## config.mk

```make
export PLATFORM = asap7
export DESIGN_NAME = if_id_reg_flat
export DESIGN_NICKNAME = d
export VERILOG_FILES = /design/src/rtl/if_id_reg_pkg.sv /design/src/rtl/if_id_reg_if.sv /design/src/rtl/if_id_reg_pipe_reg.sv /design/src/rtl/if_id_reg.sv /design/src/flat_wrapper.sv
export SDC_FILE = /design/constraint.sdc
export NUM_CORES = 1
export LEC_CHECK = 0
export BUFFER_PORTS_ARGS = -buffer_cell BUFx2_ASAP7_75t_R
export CAP_MARGIN = 10
export CORE_MARGIN = 1.5
export CORE_UTILIZATION = 23
export CORNER = WC
export CTS_CLUSTER_SIZE = 25
export DETAILED_ROUTE_END_ITERATION = 6
export PLACE_DENSITY = 0.55
export SKIP_LAST_GASP = 1
export SYNTH_ARGS = -nofsm -noshare
export SYNTH_HDL_FRONTEND = slang
export SYNTH_HIERARCHICAL = 1
export SYNTH_MINIMUM_KEEP_SIZE = 0
export SYNTH_SLANG_ARGS = --single-unit
```

## constraint.sdc

```tcl
# times in ps, capacitances in fF
create_clock -name i_clk -period 570 [get_ports i_clk]
set_input_delay 171 -clock i_clk [delete_from_list [all_inputs] [get_ports i_clk]]
set_output_delay 171 -clock i_clk [all_outputs]
set_load 0.5 [all_outputs]
```

## src/rtl/if_id_reg_pkg.sv

```systemverilog
// Pipeline-wide definitions shared by the inter-stage registers of the 5-stage MIPS core.
// Holds the data width, the NOP encoding and the common stall/flush control decode.
package if_id_reg_pkg;

  localparam int DATA_W = 32;

  // sll $0,$0,0 encodes as all zeros; a flushed stage carries this as its bubble.
  localparam logic [DATA_W-1:0] NOP_INS = 32'h0000_0000;

  typedef struct packed {
    logic clear;
    logic load;
  } pipe_ctrl_t;

  // Freeze masks everything, and flush beats write. Reset is handled in the registers themselves.
  function automatic pipe_ctrl_t decode_ctrl(input logic clk_en,
                                             input logic flush,
                                             input logic write);
    pipe_ctrl_t ctrl;
    ctrl.clear = clk_en & flush;
    ctrl.load  = clk_en & ~flush & write;
    return ctrl;
  endfunction

endpackage

```

## src/rtl/if_id_reg_if.sv

```systemverilog
// IF -> ID stage bundle: the control and data that IF offers, and the registered view that ID sees.
// The master side is the IF stage and its control sources. The slave side is the IF/ID register.
interface if_id_reg_if
  import if_id_reg_pkg::*;
#(
  parameter int NB_REG = DATA_W
);

  logic              i_dunit_clk_en;
  logic              i_flush;
  logic              i_write;
  logic [NB_REG-1:0] i_pc_four;
  logic [NB_REG-1:0] i_data_ins_mem;
  logic [NB_REG-1:0] o_pc_four;
  logic [NB_REG-1:0] o_data_ins_mem;

  modport master (
    output i_dunit_clk_en, i_flush, i_write, i_pc_four, i_data_ins_mem,
    input  o_pc_four, o_data_ins_mem
  );

  modport slave (
    input  i_dunit_clk_en, i_flush, i_write, i_pc_four, i_data_ins_mem,
    output o_pc_four, o_data_ins_mem
  );

endinterface

```

## src/rtl/if_id_reg_pipe_reg.sv

```systemverilog
// Generic NB-wide pipeline register with synchronous reset, synchronous clear, load and hold.
// It is used for each field of the IF/ID, ID/EX, EX/MEM and MEM/WB registers.
module pipe_reg #(
  parameter int          NB      = 32,
  parameter logic [NB-1:0] CLR_VAL = '0
) (
  input  logic          i_clk,
  input  logic          i_reset,
  input  logic          i_clear,
  input  logic          i_load,
  input  logic [NB-1:0] i_d,
  output logic [NB-1:0] o_q
);

  logic [NB-1:0] data_d;
  logic [NB-1:0] data_q;

  // NOTE: data_d defaults to data_q before any branch, so hold is explicit and no latch is inferred.
  always_comb begin
    data_d = data_q;
    if (i_clear) begin
      data_d = CLR_VAL;
    end else if (i_load) begin
      data_d = i_d;
    end
  end

  // NOTE: state updates use non-blocking assignment, so every stage samples pre-edge values.
  always_ff @(posedge i_clk) begin
    if (i_reset) begin
      data_q <= CLR_VAL;
    end else begin
      data_q <= data_d;
    end
  end

  assign o_q = data_q;

endmodule

```

## src/rtl/if_id_reg.sv

```systemverilog
// IF/ID pipeline register: latches PC+4 and the fetched instruction for the ID stage.
// It supports a hazard stall, a branch/jump flush to a NOP bubble, and a debug-unit freeze.
module if_id_reg
  import if_id_reg_pkg::*;
#(
  parameter int NB_REG = DATA_W
) (
  input logic          i_clk,
  input logic          i_reset,
  if_id_reg_if.slave   bus
);

  pipe_ctrl_t ctrl;

  always_comb begin
    ctrl = decode_ctrl(bus.i_dunit_clk_en, bus.i_flush, bus.i_write);
  end

  // Both fields share one control decode, so they can never update independently.
  pipe_reg #(
    .NB      (NB_REG),
    .CLR_VAL ('0)
  ) u_pc_four (
    .i_clk   (i_clk),
    .i_reset (i_reset),
    .i_clear (ctrl.clear),
    .i_load  (ctrl.load),
    .i_d     (bus.i_pc_four),
    .o_q     (bus.o_pc_four)
  );

  pipe_reg #(
    .NB      (NB_REG),
    .CLR_VAL (NB_REG'(NOP_INS))
  ) u_ins (
    .i_clk   (i_clk),
    .i_reset (i_reset),
    .i_clear (ctrl.clear),
    .i_load  (ctrl.load),
    .i_d     (bus.i_data_ins_mem),
    .o_q     (bus.o_data_ins_mem)
  );

endmodule

```

## src/flat_wrapper.sv

```systemverilog
// flat-port wrapper written by rule: the top's interface ports become plain ports
module if_id_reg_flat import if_id_reg_pkg::*;
#(
  parameter int NB_REG = DATA_W
)
  (i_clk, i_reset, bus_i_dunit_clk_en, bus_i_flush, bus_i_write, bus_i_pc_four, bus_i_data_ins_mem, bus_o_pc_four, bus_o_data_ins_mem);
  if_id_reg_if #(.NB_REG(NB_REG)) bus_i ();
  input logic i_clk;
  input logic i_reset;
  input wire logic [$bits(bus_i.i_dunit_clk_en)-1:0] bus_i_dunit_clk_en;
  input wire logic [$bits(bus_i.i_flush)-1:0] bus_i_flush;
  input wire logic [$bits(bus_i.i_write)-1:0] bus_i_write;
  input wire logic [$bits(bus_i.i_pc_four)-1:0] bus_i_pc_four;
  input wire logic [$bits(bus_i.i_data_ins_mem)-1:0] bus_i_data_ins_mem;
  output wire logic [$bits(bus_i.o_pc_four)-1:0] bus_o_pc_four;
  output wire logic [$bits(bus_i.o_data_ins_mem)-1:0] bus_o_data_ins_mem;
  assign bus_i.i_dunit_clk_en = bus_i_dunit_clk_en;
  assign bus_i.i_flush = bus_i_flush;
  assign bus_i.i_write = bus_i_write;
  assign bus_i.i_pc_four = bus_i_pc_four;
  assign bus_i.i_data_ins_mem = bus_i_data_ins_mem;
  assign bus_o_pc_four = bus_i.o_pc_four;
  assign bus_o_data_ins_mem = bus_i.o_data_ins_mem;
  if_id_reg #(.NB_REG(NB_REG)) u_core (.i_clk(i_clk), .i_reset(i_reset), .bus(bus_i));
endmodule
```

## asap7_excerpts/config.mk

```make
# Excerpt of asap7/config.mk
# A value set with ?= is a default, which the design's own settings replace.
export DONT_USE_CELLS          = *x1p*_ASAP7* *xp*_ASAP7*
export DONT_USE_CELLS          += SDF* ICG*
export IO_PLACER_H             ?= M4
export IO_PLACER_V             ?= M5
export MIN_ROUTING_LAYER       ?= M2
export MIN_CLK_ROUTING_LAYER   ?= M4
export MAX_ROUTING_LAYER       ?= M7
```

## asap7_excerpts/tech.lef

```lef
# Excerpt of asap7/lef/asap7_tech_1x_201209.lef
LAYER M1
  TYPE ROUTING ;
  DIRECTION VERTICAL ;
  PITCH 0.036 ;
  WIDTH 0.018 ;
END M1
LAYER M2
  TYPE ROUTING ;
  DIRECTION HORIZONTAL ;
  WIDTH 0.018 ;
  PITCH 0.045 0.036 ;
END M2
LAYER M3
  TYPE ROUTING ;
  DIRECTION VERTICAL ;
  PITCH 0.036 ;
  WIDTH 0.018 ;
END M3
LAYER M4
  TYPE ROUTING ;
  DIRECTION HORIZONTAL ;
  PITCH 0.048 ;
  WIDTH 0.024 ;
END M4
LAYER M5
  TYPE ROUTING ;
  DIRECTION VERTICAL ;
  PITCH 0.048 ;
  WIDTH 0.024 ;
END M5
LAYER M6
  TYPE ROUTING ;
  DIRECTION HORIZONTAL ;
  PITCH 0.064 ;
  WIDTH 0.032 ;
END M6
LAYER M7
  TYPE ROUTING ;
  DIRECTION VERTICAL ;
  PITCH 0.064 ;
  WIDTH 0.032 ;
  TYPE ROUTING ;
  DIRECTION VERTICAL ;
END M7
# Excerpt of asap7/lef/asap7sc7p5t_28_R_1x_220121a.lef
SITE asap7sc7p5t
  CLASS CORE ;
  SIZE 0.054 BY 0.270 ;
END asap7sc7p5t
```

## asap7_excerpts/setRC.tcl

```tcl
# Excerpt of asap7/setRC.tcl
# kohm/um and fF/um, for estimates until the routed wires are extracted.
set_layer_rc -layer M2 -resistance 4.62311E-02 -capacitance 1.84542E-01
set_layer_rc -layer M3 -resistance 3.63251E-02 -capacitance 1.53955E-01
set_layer_rc -layer M4 -resistance 2.03083E-02 -capacitance 1.89434E-01
set_layer_rc -layer M5 -resistance 1.93005E-02 -capacitance 1.71593E-01
set_layer_rc -layer M6 -resistance 1.18619E-02 -capacitance 1.76146E-01
set_layer_rc -layer M7 -resistance 1.25311E-02 -capacitance 1.47030E-01
set_wire_rc -signal -resistance 3.23151E-02 -capacitance 1.73323E-01
set_wire_rc -clock -resistance 5.13971E-02 -capacitance 1.44549E-01
```

## asap7_excerpts/cells.lib

```liberty
/* Excerpt of the cell library that the flow read, with its values unchanged. It holds, for a
   selection of cell families, the type with the most instances after synthesis of run 1. Some cells
   of the worst setup path after synthesis of run 1 are included. Delay tables are given for some
   arcs of that path, cut to the rows and columns near its slews and loads. The other tables are
   samples, cut to their first index points. Units and nominal conditions, the same in each file,
   are given once. Everything else is left out. */
/* asap7/lib/NLDM/asap7sc7p5t_INVBUF_RVT_SS_nldm_220122.lib.gz */
library (asap7sc7p5t_INVBUF_RVT_SS_nldm_211120) {
  delay_model : table_lookup;
  capacitive_load_unit (1,ff);
  leakage_power_unit : "1pW";
  time_unit : "1ps";
  voltage_unit : "1V";
  nom_temperature : 100;
  nom_voltage : 0.63;
  operating_conditions (PVT_0P63V_100C) {
    process : 1;
    temperature : 100;
    voltage : 0.63;
  }
  lu_table_template (delay_template_7x7_x1) {
    variable_1 : input_net_transition;
    variable_2 : total_output_net_capacitance;
  }
  cell (BUFx12f_ASAP7_75t_R) {
    area : 0.26244;
    pin (Y) {
      direction : output;
      function : "A";
      timing () {
        related_pin : "A";
        timing_sense : positive_unate;
        timing_type : combinational;
        cell_rise (delay_template_7x7_x1) {
          index_1 ("10, 20, 40, 80");
          index_2 ("5.76, 11.52, 23.04");
          values ( \
            "22.8209, 26.7596, 33.6961", \
            "26.4584, 30.3715, 37.3318", \
            "32.95, 36.8993, 43.8158", \
            "42.113, 46.1799, 53.2984" \
          );
        }
      }
    }
    pin (A) {
      direction : input;
      capacitance : 2.17579;
    }
  }
  cell (INVx1_ASAP7_75t_R) {
    area : 0.04374;
    leakage_power () {
      value : 707.158;
    }
    pin (Y) {
      direction : output;
      function : "!A";
    }
    pin (A) {
      direction : input;
      capacitance : 0.578766;
    }
  }
  cell (INVx2_ASAP7_75t_R) {
    area : 0.05832;
    pin (Y) {
      direction : output;
      function : "!A";
      timing () {
        related_pin : "A";
        timing_sense : negative_unate;
        timing_type : combinational;
        cell_rise (delay_template_7x7_x1) {
          index_1 ("5, 10");
          index_2 ("1.44, 2.88");
          values ( \
            "9.24584, 13.9292", \
            "10.9434, 15.7006" \
          );
        }
      }
    }
    pin (A) {
      direction : input;
      capacitance : 1.10936;
    }
  }
}
/* asap7/lib/NLDM/asap7sc7p5t_OA_RVT_SS_nldm_211120.lib.gz */
library (asap7sc7p5t_OA_RVT_SS_nldm_211120) {
  lu_table_template (delay_template_7x7_x1) {
    variable_1 : input_net_transition;
    variable_2 : total_output_net_capacitance;
  }
  cell (OA21x2_ASAP7_75t_R) {
    area : 0.10206;
    leakage_power () {
      value : 2495.68;
    }
    pin (Y) {
      direction : output;
      function : "(A1 * B) + (A2 * B)";
      timing () {
        related_pin : "A1";
        timing_sense : positive_unate;
        timing_type : combinational;
        cell_rise (delay_template_7x7_x1) {
          index_1 ("10, 20, 40");
          index_2 ("1.44, 2.88, 5.76");
          values ( \
            "31.7284, 37.5386, 47.669", \
            "35.1807, 40.9632, 51.1013", \
            "41.7221, 47.4843, 57.5448" \
          );
        }
      }
    }
    pin (A1) {
      direction : input;
      capacitance : 0.513005;
    }
    pin (A2) {
      direction : input;
      capacitance : 0.542924;
    }
    pin (B) {
      direction : input;
      capacitance : 0.531608;
    }
  }
}
/* asap7/lib/NLDM/asap7sc7p5t_SEQ_RVT_SS_nldm_220123.lib */
library (asap7sc7p5t_SEQ_RVT_SS_nldm_220123) {
  power_lut_template (passive_power_template_7x1) {
    variable_1 : input_transition_time;
  }
  cell (DFFHQNx1_ASAP7_75t_R) {
    area : 0.2916;
    leakage_power () {
      value : 3148.24;
    }
    pin (QN) {
      direction : output;
      function : "IQN";
    }
    pin (CLK) {
      direction : input;
      capacitance : 0.446638;
      internal_power () {
        when : "(!D * !QN)";
        fall_power (passive_power_template_7x1) {
          index_1 ("5, 10, 20");
          values ( \
            "0.451302, 0.449199, 0.445102" \
          );
        }
      }
    }
    pin (D) {
      direction : input;
      capacitance : 0.524726;
    }
    ff (IQN,IQNN) {
      clocked_on : "CLK";
      next_state : "!D";
    }
  }
}
/* asap7/lib/NLDM/asap7sc7p5t_SIMPLE_RVT_SS_nldm_211120.lib.gz */
library (asap7sc7p5t_SIMPLE_RVT_SS_nldm_211120) {
  lu_table_template (delay_template_7x7_x1) {
    variable_1 : input_net_transition;
    variable_2 : total_output_net_capacitance;
  }
  cell (AND3x2_ASAP7_75t_R) {
    area : 0.10206;
    pin (Y) {
      direction : output;
      function : "(A * B * C)";
      timing () {
        related_pin : "B";
        timing_sense : positive_unate;
        timing_type : combinational;
        cell_rise (delay_template_7x7_x1) {
          index_1 ("5, 10, 20");
          index_2 ("1.44, 2.88, 5.76, 11.52");
          values ( \
            "40.5943, 47.2088, 58.2989, 77.9354", \
            "41.8986, 48.5361, 59.5982, 79.26", \
            "44.3082, 50.9473, 62.0033, 81.6566" \
          );
        }
      }
    }
    pin (A) {
      direction : input;
      capacitance : 0.548068;
    }
    pin (B) {
      direction : input;
      capacitance : 0.509482;
    }
    pin (C) {
      direction : input;
      capacitance : 0.542222;
    }
  }
  cell (NOR2x1_ASAP7_75t_R) {
    area : 0.08748;
    leakage_power () {
      value : 1352.53;
    }
    pin (Y) {
      direction : output;
      function : "(!A * !B)";
    }
    pin (A) {
      direction : input;
      capacitance : 0.940205;
    }
    pin (B) {
      direction : input;
      capacitance : 0.955654;
    }
  }
}
```

### After elaboration in Yosys (flattened, before gate mapping)

Cells that the tools add are included.
Widths: inputs -> output; s select.

| word-level totals | value |
|---|---|
| memory bits (read-only) | 0 |
| input bits | 69 |
| latch bits | 0 |
| bits in writable memories | 0 |
| output and inout port bits | 64 |
| memories | 0 |
| flip-flop bits (word level) | 64 |

| cells by class | value |
|---|---|
| shift operators | 0 |
| add/subtract/negate cells | 0 |
| eq/ne operators | 0 |
| bitwise logic cells | 4 |
| muxes and demuxes | 0 |
| reduce and logical (&&, ||, !) cells | 1 |
| divide/modulo/power cells | 0 |
| multipliers | 0 |
| $lt $le $gt $ge | 0 |

Operator list:

| operator | number |
|---|---|
| $and 1x1->1 | 3 |
| $reduce_or 2->1 | 1 |
| $not 1->1 | 1 |

### Depth between registers and ports, before layout

Gate-level depths: netlist of run 1.

| logic depth | value |
|---|---|
| word-level depth | 3 |
| gate-level depth with buffers | 6 |

### Cells and area by module

Netlist of run 1, hierarchy kept.

Modules (own cells, without submodules):

| module | times used | seq. area each (sq um) | area an instance (sq um) | cells an instance |
|---|---|---|---|---|
| pipe_reg | 2 | 9.331 | 21.680 | 171 |
| if_id_reg | 1 | 0.000 | 0.248 | 3 |

### Least setup slack after synthesis of run 1

No wires, ideal clock.

| timing path | value |
|---|---|
| path kind | in2reg |
| start point | in bus_i_flush |
| end point | reg u_core.u_ins.data_q[22] (netlist: u_core/u_ins/o_q[22]) |
| data arrival time | 349.4 ps |
| library setup time | 28.3 ps |
| slack | 192.3 ps |
| buffers on the path | 2 |
| required time | 541.7 ps |
| stages | 6 |
| cell sequence | INVx2 AND3x2 BUFx12f BUFx12f AND2x2 OA21x2 |

RTL lines:

| what | RTL line | text |
|---|---|---|
| start, declared | flat_wrapper.sv:11 | `input wire logic [$bits(bus_i.i_flush)-1:0] bus_i_flush;` |
| end signal, assigned | if_id_reg_pipe_reg.sv:33 | `data_q <= data_d;` |
| end, declared | if_id_reg_pipe_reg.sv:16 | `logic [NB-1:0] data_q;` |

### Worst setup path after layout of run 1

| timing path | value |
|---|---|
| start point | reg u_core.u_ins.data_q[11] (netlist: u_core/u_ins/o_q[11]) |
| end point | out bus_o_data_ins_mem[11] |

RTL lines:

| what | RTL line | text |
|---|---|---|
| end, declared | flat_wrapper.sv:16 | `output wire logic [$bits(bus_i.o_data_ins_mem)-1:0] bus_o_data_ins_mem;` |

No word-level cell between the ends.

### Use of the excerpt's cells after synthesis of run 1

Cells by type:

| cell type | number | area of all instances (sq um) |
|---|---|---|
| NOR2x1 | 66 | 5.774 |
| DFFHQNx1 | 64 | 18.662 |
| OA21x2 | 64 | 6.532 |
| INVx1 | 64 | 2.799 |
| BUFx12f | 8 | 2.100 |
| AND3x2 | 1 | 0.102 |
| INVx2 | 1 | 0.058 |
| types not in the excerpt (4) | 77 | 7.582 |
| all cells | 345 | 43.609 |

### Worst setup path after synthesis of run 1, arc by arc

No wires, ideal clock.

| launch | value |
|---|---|
| path kind | in2reg |
| arrival at the input port | 171.0 ps |

Arc by arc:

| cell type | pins | edges | input transition (ps) | output load (fF) | cell delay (ps) |
|---|---|---|---|---|---|
| INVx2 | A->Y | fall->rise | 0.0 | 0.51 | 4.6 |
| AND3x2 | B->Y | rise->rise | 5.2 | 4.35 | 52.9 |
| BUFx12f | A->Y | rise->rise | 42.9 | 11.68 | 37.7 |
| BUFx12f | A->Y | rise->rise | 22.0 | 5.87 | 27.2 |
| AND2x2 | A->Y | rise->rise | 14.3 | 0.51 | 27.2 |
| OA21x2 | A1->Y | rise->rise | 12.3 | 0.52 | 28.8 |

| end of the path | value |
|---|---|
| data arrival time | 349.4 ps |
| required time | 541.7 ps |
| slack | 192.3 ps |

==> results of run 1 <==
area by class of cell:
type                       count  area, µm²  share of cell area, %
sequential                    64       18.7                   33.6
tap                          100       2.92                   5.24
timing repair buffer         142       10.5                   18.9
inverter                      65       2.86                   5.14
multi-input combinational    196       18.7                   33.6
clock buffer                  16       2.00                   3.59
stage by stage:
stage	cells	hold slack (ps)	total power [W]	util (%)	setup WS, ps
finish	583	108	0.000221	30.0	167
detailed placement	567	108	0.000139	29.0	89.0
global placement	567	108	0.000138	29.0	93.8
floorplan	345	105	0.000131	-	192
CTS	583	109	0.000224	30.0	159
global route	583	110	0.000229	30.0	150
placed cells by master (no fill, tap or decap), types with 2 or more instances in the layout:
cell type  instances
BUFx2            141
NOR2x1            66
INVx1             64
OA21x2            64
DFFHQNx1          64
AND2x2            55
AND2x4            10
BUFx4              9
BUFx10             4
BUFx6f             2
flip-flops by register name, indices dropped and copies added, names as in the netlist:
name / count
u_core/u_ins/o_q: 32
u_core/u_pc_four/o_q: 32
logic make-up (layout without fill, tap and decap cells):
| group | after synthesis | in the layout | synth area share (%) |
|---|---|---|---|
| DFF | 64 | 64 | 42.8 |
| buffers and inverters | 85 | 223 | 14.4 |
| and+or+nand+nor | 132 | 132 | 27.9 |
| AOI/OAI and AO/OA | 64 | 64 | 15.0 |
worst register-to-register path, stage by stage (launching register included):
cell and delay [ps]:
DFFHQNx1 89, NOR2x1 23, OA21x2 35
final timing paths:
kind,from,cells past startpoint,end,slack (ps)
min reg2reg,u_core/u_pc_four/o_q[23],2,u_core/u_pc_four/o_q[23],108
max,u_core/u_ins/o_q[11],2,bus_o_data_ins_mem[11],167
min,u_core/u_pc_four/o_q[23],2,u_core/u_pc_four/o_q[23],108
max reg2reg,u_core/u_pc_four/o_q[28],2,u_core/u_pc_four/o_q[28],408
power breakdown:
group,total (W),leakage [nW],switching [W],internal [W]
Clock,0.0000865,35.6,0.0000363,0.0000502
Sequential,0.000110,164,0.00000172,0.000108
Combinational,0.0000243,680,0.0000101,0.0000135
Total,0.000221,879,0.0000481,0.000172
routing by layer:
| metal | GRT usage, % | vias up | routed length, µm |
|---|---|---|---|
| M5 | 2.86 | 0 | 91 |
| M4 | 2.99 | 95 | 113 |
| M2 | 7.81 | 1402 | 348 |
| M7 | 0 | - | 0 |
| M3 | 7.36 | 174 | 395 |
| M1 | - | 1284 | - |
| M6 | 0 | 0 | 0 |
==> run metrics, run 1 <==
clock-pin slew on the worst setup and hold paths=32 ps; Hold-fix buffers, CTS=0; CP peak stage delay=92 ps; cells after synthesis=345; CTS H-tree depth=3; CP Buf/Inv Count=2; crit-path max FO=2; Slew Viols, Final=0; Area growth syn-to-layout=27.5%; wire per inst=1.63 µm; Netlist Area Pre-Place=43.6 µm²; crit share post-route=70.7%; dpl cell area=53.6 µm²; Vias=2955; Nets=547; largest net degree at the start of global routing=33; synthesized net count=414; Max Cap Viol=0; DP Wirelength=762 µm; final WL=949 µm; RD Place Congestion=0.526; Crit Path Class=register to primary output; Post-Layout Inst Area=55.6 µm²; worst hold-check path type=register to register; commonest cells in the netlist=NOR2x1, DFFHQNx1, INVx1, OA21x2, AND2x2; family with the most delay on the worst path=flip-flops; CTS tree=done; DR vias/cell=5.07; Worst-Skew Late Latency=90 ps; sequential-to-total area share from yosys stat=42.8%; Ys Warns=35; Pre-Repair DR Iteration Count=4; CP Capture Type=primary output; starting density of the core=23.6%; Floorplan Core Area=185 µm²; deepest clock path buffer count=2; vias in the first global route=3070; Worst EP arrival=232 ps; Peak supply drop=0.855 mV; postcts setup bufs=0; register bit count reported by yosys=64; Synth Flop Type=DFFHQNx1; Max Clock Freq=2.48 GHz; root buf cell=BUFx4; die area=281 µm²; cts bufs inserted=9; power per cell area=3970 nW/µm²; Tightest Pin Transition=130 ps; row cnt=50; clk_skew=0 ps; Mapped Avg Cell Area=0.126 µm²; Async SR Flop Fraction=0%; minimum clock period=403 ps; outcome=finished clean; # diodes=0; share of cells above drive strength 1=59.8%; CP max stage cell=DFFHQNx1; Cell Chain, Critical Path=INVx1 -> BUFx2; main area contributors after synthesis=DFFHQNx1, OA21x2, NOR2x1; IO Port Bufs=132; Sink Count=64; Finish-stage setup viols=0; Fin. Hold Viols=0; worst path required time=399 ps; die height=16.8 µm; cell taking the most area after synthesis=DFFHQNx1; die outline width=16.8 µm; fillers=880; Total GRT Usage=4.22%; DRC viols=0; post-route ant nets=0; GRT overflow=0; Slew HR=59.4%; unrepaired setup endpoints after global routing=false; Synth top area share=42.8%; most frequent cell after synthesis=NOR2x1; Initial DRC Count=23; first-pass GRT wire length=1500 µm; Leakage=879 nW; setup TNS=0 ps; post-cts resize count=0; Worst setup SP type=register; I/O pins=133; distinct cell type count after synthesis=11
Note: power is estimated with default switching activity, not from simulation.
==> inputs of run 2 (changes only) <==
PLACE_DENSITY = 0.56   (was 0.55)
clock period = 370 ps   (was 570 ps; I/O delays follow)
==> run metrics, run 2 (synthesis results as in run 1) <==
crit-path max FO=2 (unchanged); family with the most delay on the worst path=flip-flops; CP max stage cell=DFFHQNx1; die area=281 µm² (unchanged); Pre-Repair DR Iteration Count=4 (unchanged); Max Cap Viol=0 (unchanged); Peak supply drop=1.25 mV (+46%); first-pass GRT wire length=1520 µm (+1.8%); Area growth syn-to-layout=29.8%; clk_skew=0 ps (unchanged); dpl cell area=55.0 µm² (+2.5%); die height=16.8 µm (unchanged); Tightest Pin Transition=75.8 ps (-54.1 ps); fillers=885 (+0.57%); M4 Usage GRT=2.31% (-0.68 points); Hold-fix buffers, CTS=0 (unchanged); die outline width=16.8 µm (unchanged); Max Clock Freq=2.89 GHz; Worst-Skew Late Latency=91 ps (about the same); outcome=finished clean; CTS tree=done; Post-Layout Inst Area=56.6 µm² (+1.7%); Cell Chain, Critical Path=INVx1 -> BUFx2; Total GRT Usage=4.25% (+0.027 points); Fin. Hold Viols=0 (unchanged); CTS H-tree depth=3 (unchanged); Slew Viols, Final=0 (unchanged); Slew HR=76.3% (+17 points); worst path required time=259 ps (-140 ps); Worst EP arrival=235 ps (+3 ps); GRT overflow=0 (unchanged); Nets=556 (+1.6%); RD Place Congestion=0.519 (-1.3%); Leakage=917 nW (+4.4%); unrepaired setup endpoints after global routing=false; deepest clock path buffer count=2 (unchanged); most frequent cells in the layout=BUFx2, NOR2x1, INVx1, OA21x2, DFFHQNx1; CP Buf/Inv Count=2 (unchanged); leading cell type in the layout, fill and taps excluded=BUFx2; Floorplan Core Area=185 µm² (unchanged); wire per inst=1.60 µm (-1.5%); post-cts resize count=0 (unchanged); share of cells above drive strength 1=60.6% (+0.73 points); row cnt=50 (unchanged); vias in the first global route=3152 (+2.7%); Vias=3009 (+1.8%); post-route ant nets=0 (unchanged); IO Port Bufs=132 (unchanged); crit share post-route=93.5%; CP Capture Type=primary output; largest net degree at the start of global routing=33 (unchanged); Finish-stage setup viols=0 (unchanged); DR vias/cell=5.08 (+0.28%); minimum clock period=346 ps; DRC viols=0 (unchanged); final WL=949 µm (unchanged); M2 usage=8.77% (+0.97 points); M3 usage=7.32% (-0.042 points); cts bufs inserted=9 (unchanged); postcts setup bufs=0 (unchanged); register area=18.7 µm² (unchanged); worst hold-check path type=input port to register; area of the multi-input gates=18.7 µm² (unchanged); CP peak stage delay=92 ps (about the same); power per cell area=5670 nW/µm² (+43%); clock-pin slew on the worst setup and hold paths=34 ps (+2 ps); DP Wirelength=772 µm (+1.4%); Crit Path Class=register to primary output; Initial DRC Count=46 (+100%); Worst setup SP type=register; # diodes=0 (unchanged); starting density of the core=23.6% (unchanged); Sink Count=64 (unchanged); GRT Max-Usage Layer=M2; root buf cell=BUFx4; I/O pins=133 (unchanged); worst setup margin=23.9 ps (-143 ps); dpl ws=-13.8 ps (-103 ps)
run 2: worst paths after layout:
kind                            startpoint  cells past startpoint                        to  slack (ps)
setup reg to reg      u_core/u_ins/o_q[10]                      2      u_core/u_ins/o_q[10]         208
setup / recovery  u_core/u_pc_four/o_q[30]                      2         bus_o_pc_four[30]          24
hold reg to reg       u_core/u_ins/o_q[16]                      2      u_core/u_ins/o_q[16]         109
hold / removal           bus_i_pc_four[14]                      3  u_core/u_pc_four/o_q[14]          78
run 2: metrics by stage:
step	std cells	util (%)	TNS, ps	hold WS (ps)	power (W)
2_1_floorplan	345	-	0	105	0.000201
3_5_place_dp	576	29.7	-329	108	0.000216
6_report	592	30.6	0	78.2	0.000321
5_1_grt	592	30.6	0	67.9	0.000333
4_1_cts	592	30.6	0	72.9	0.000325
3_3_place_gp	576	29.7	-294	108	0.000216
run 2: report_power, final:
part / internal [W] / leakage, nW / switching (W)
registers: 0.000166 / 164 / 0.00000270
logic: 0.0000230 / 728 / 0.0000160
clock network: 0.0000546 / 25.9 / 0.0000574
total: 0.000244 / 917 / 0.0000761
run 2: metal layers:
metal  part of all wire [%]  wire length (µm)
M2                       42               394
M3                       41               387
M4                      9.4                89
M5                      8.1                77
M6                        0                 0
M7                        0                 0
run 2: worst reg2reg max path: stages, from the launching register on:
cell and delay [ps]:
DFFHQNx1 93, NOR2x1 21, OA21x2 33
run 2: layout make-up:
type | count | area share, %
Sequential cell | 64 | 33.0
Clock buffer | 14 | 2.58
Multi-Input combinational cell | 196 | 33.0
Inverter | 65 | 5.05
Tap cell | 100 | 5.15
Clock inverter | 2 | 0.258
Timing Repair Buffer | 151 | 21.0
==> inputs of run 3 (changes only) <==
RECOVER_POWER = 100   (was default)
==> run metrics, run 3 (synthesis results as in run 1) <==
largest net degree at the start of global routing=33 (unchanged); Leakage=882 nW (-3.9%); worst setup margin=23.9 ps (-0.0138 ps); CP peak stage delay=92 ps (about the same); Finish-stage setup viols=0 (unchanged); hold path endpoint=u_core/u_pc_four/o_q[14]; Pre-Repair DR Iteration Count=4 (unchanged); RD Place Congestion=0.519 (unchanged); share of cells above drive strength 1=60.6% (unchanged); unrepaired setup endpoints after global routing=false; Nets=556 (unchanged); root buf cell=BUFx4; CTS H-tree depth=3 (unchanged); clk_skew=0 ps (unchanged); post-route ant nets=0 (unchanged); crit-path max FO=2 (unchanged); die height=16.8 µm (unchanged); WHS=78.2 ps (-0.00560 ps); CP Capture Type=primary output; wire per inst=1.60 µm (unchanged); I/O pins=133 (unchanged); worst hold-check path type=input port to register; R2R Setup Slk=209 ps (about the same); Slew Viols, Final=0 (unchanged); clock-pin slew on the worst setup and hold paths=34 ps (about the same); Slew HR=69.8% (-6.5 points); Worst-Skew Late Latency=90 ps (about the same); Floorplan Core Area=185 µm² (unchanged); CP max stage cell=DFFHQNx1; minimum clock period=346 ps (+0.0138 ps); reg2reg end=u_core/u_ins/o_q[11]; worst path required time=259 ps (about the same); Vias=3013 (+0.13%); Peak supply drop=1.25 mV (-0.12%); Worst Hold Launch=bus_i_pc_four[14]; IO Port Bufs=132 (unchanged); cts bufs inserted=9 (unchanged); Tightest Pin Transition=96.7 ps (+20.9 ps); row cnt=50 (unchanged); Initial DRC Count=49 (+6.5%); Hold-fix buffers, CTS=0 (unchanged); DR vias/cell=5.09 (+0.13%); post-layout util=30.2% (-0.39 points); vias in the first global route=3152 (unchanged); Non-Filler Instances=592 (unchanged); first-pass GRT wire length=1520 µm (unchanged); leading cell type in the layout, fill and taps excluded=BUFx2; Sink Count=64 (unchanged); Max Clock Freq=2.89 GHz (about the same); Total GRT Usage=4.25% (unchanged); starting density of the core=23.6% (unchanged); Worst setup SP type=register; Area growth syn-to-layout=28.1%; cell count after placement=576 (unchanged); Reg2Reg Depth=2 (unchanged); outcome=finished clean; deepest clock path buffer count=2 (unchanged); post-cts resize count=0 (unchanged); Max Cap Viol=0 (unchanged); die area=281 µm² (unchanged); CTS tree=done; DRC viols=0 (unchanged); dpl ws=-13.8 ps (unchanged); Cells on Worst Hold Path=3 (unchanged); Cell Chain, Critical Path=INVx1 -> BUFx2; Fin. Hold Viols=0 (unchanged); GRT overflow=0 (unchanged); Worst EP arrival=235 ps (about the same); postcts setup bufs=0 (unchanged); reg2reg start=u_core/u_ins/o_q[11]; # diodes=0 (unchanged); die outline width=16.8 µm (unchanged); DP Wirelength=772 µm (unchanged); Crit Path Class=register to primary output; final WL=949 µm (unchanged); power per cell area=5720 nW/µm² (+0.80%); most frequent cells in the layout=BUFx2, NOR2x1, INVx1, OA21x2, DFFHQNx1; crit share post-route=93.5% (about the same)
## run 3: cell types whose count changed in the layout (fill, tap and decap cells not counted)
cell / previous run / this run
BUFx3: 6 / 1
BUFx6f: 10 / 1
BUFx2: 137 / 151
## run 3: how the worst max path moves through the flow
stage                             start                   end  slack (ps)  cells past startpoint
2_1_floorplan               bus_i_flush  u_core/u_ins/o_q[22]          52                      6
3_3_place_gp                bus_i_flush  u_core/u_ins/o_q[17]         -12                      7
3_5_place_dp                bus_i_flush  u_core/u_ins/o_q[18]         -14                      7
4_1_cts        u_core/u_pc_four/o_q[30]     bus_o_pc_four[30]          15                      2
5_1_grt        u_core/u_pc_four/o_q[30]     bus_o_pc_four[30]           6                      2
6_report       u_core/u_pc_four/o_q[30]     bus_o_pc_four[30]          24                      2
## run 3: final cells by class
| type | count | area (µm²) |
|---|---|---|
| multi-input combinational | 196 | 18.7 |
| fill | 898 | 129 |
| clock buffer | 14 | 1.46 |
| tap | 100 | 2.92 |
| clock inverter | 2 | 0.146 |
| inverter | 65 | 2.86 |
| sequential | 64 | 18.7 |
| timing repair buffer | 151 | 11.1 |
## run 3: per-stage QoR
stage | power, W | TNS [ps] | area (µm²)
after global routing | 0.000331 | 0 | 55.9
after detailed placement | 0.000216 | -329 | 55.0
after floorplan | 0.000201 | 0 | 43.6
after CTS | 0.000325 | 0 | 56.6
final | 0.000319 | 0 | 55.9
after global placement | 0.000216 | -294 | 55.0
## run 3: metal layers
layer | track usage, % | vias to the layer above | routed length, µm
M1 | - | 1302 | -
M2 | 8.77 | 1457 | 394
M3 | 7.32 | 168 | 387
M4 | 2.31 | 86 | 89
M5 | 2.68 | 0 | 77
M6 | 0 | 0 | 0
M7 | 0 | - | 0
## run 3: where the power goes
part	switching, W	internal (W)	total (W)
Sequential	0.00000270	0.000166	0.000169
Combinational	0.0000158	0.0000216	0.0000380
Clock	0.0000575	0.0000546	0.000112
Total	0.0000759	0.000243	0.000319
## run 3: critical path, delay by kind of cell (launching register included)
kind	cells	cell delay, ps
flops	1	92
buf+inv	2	52
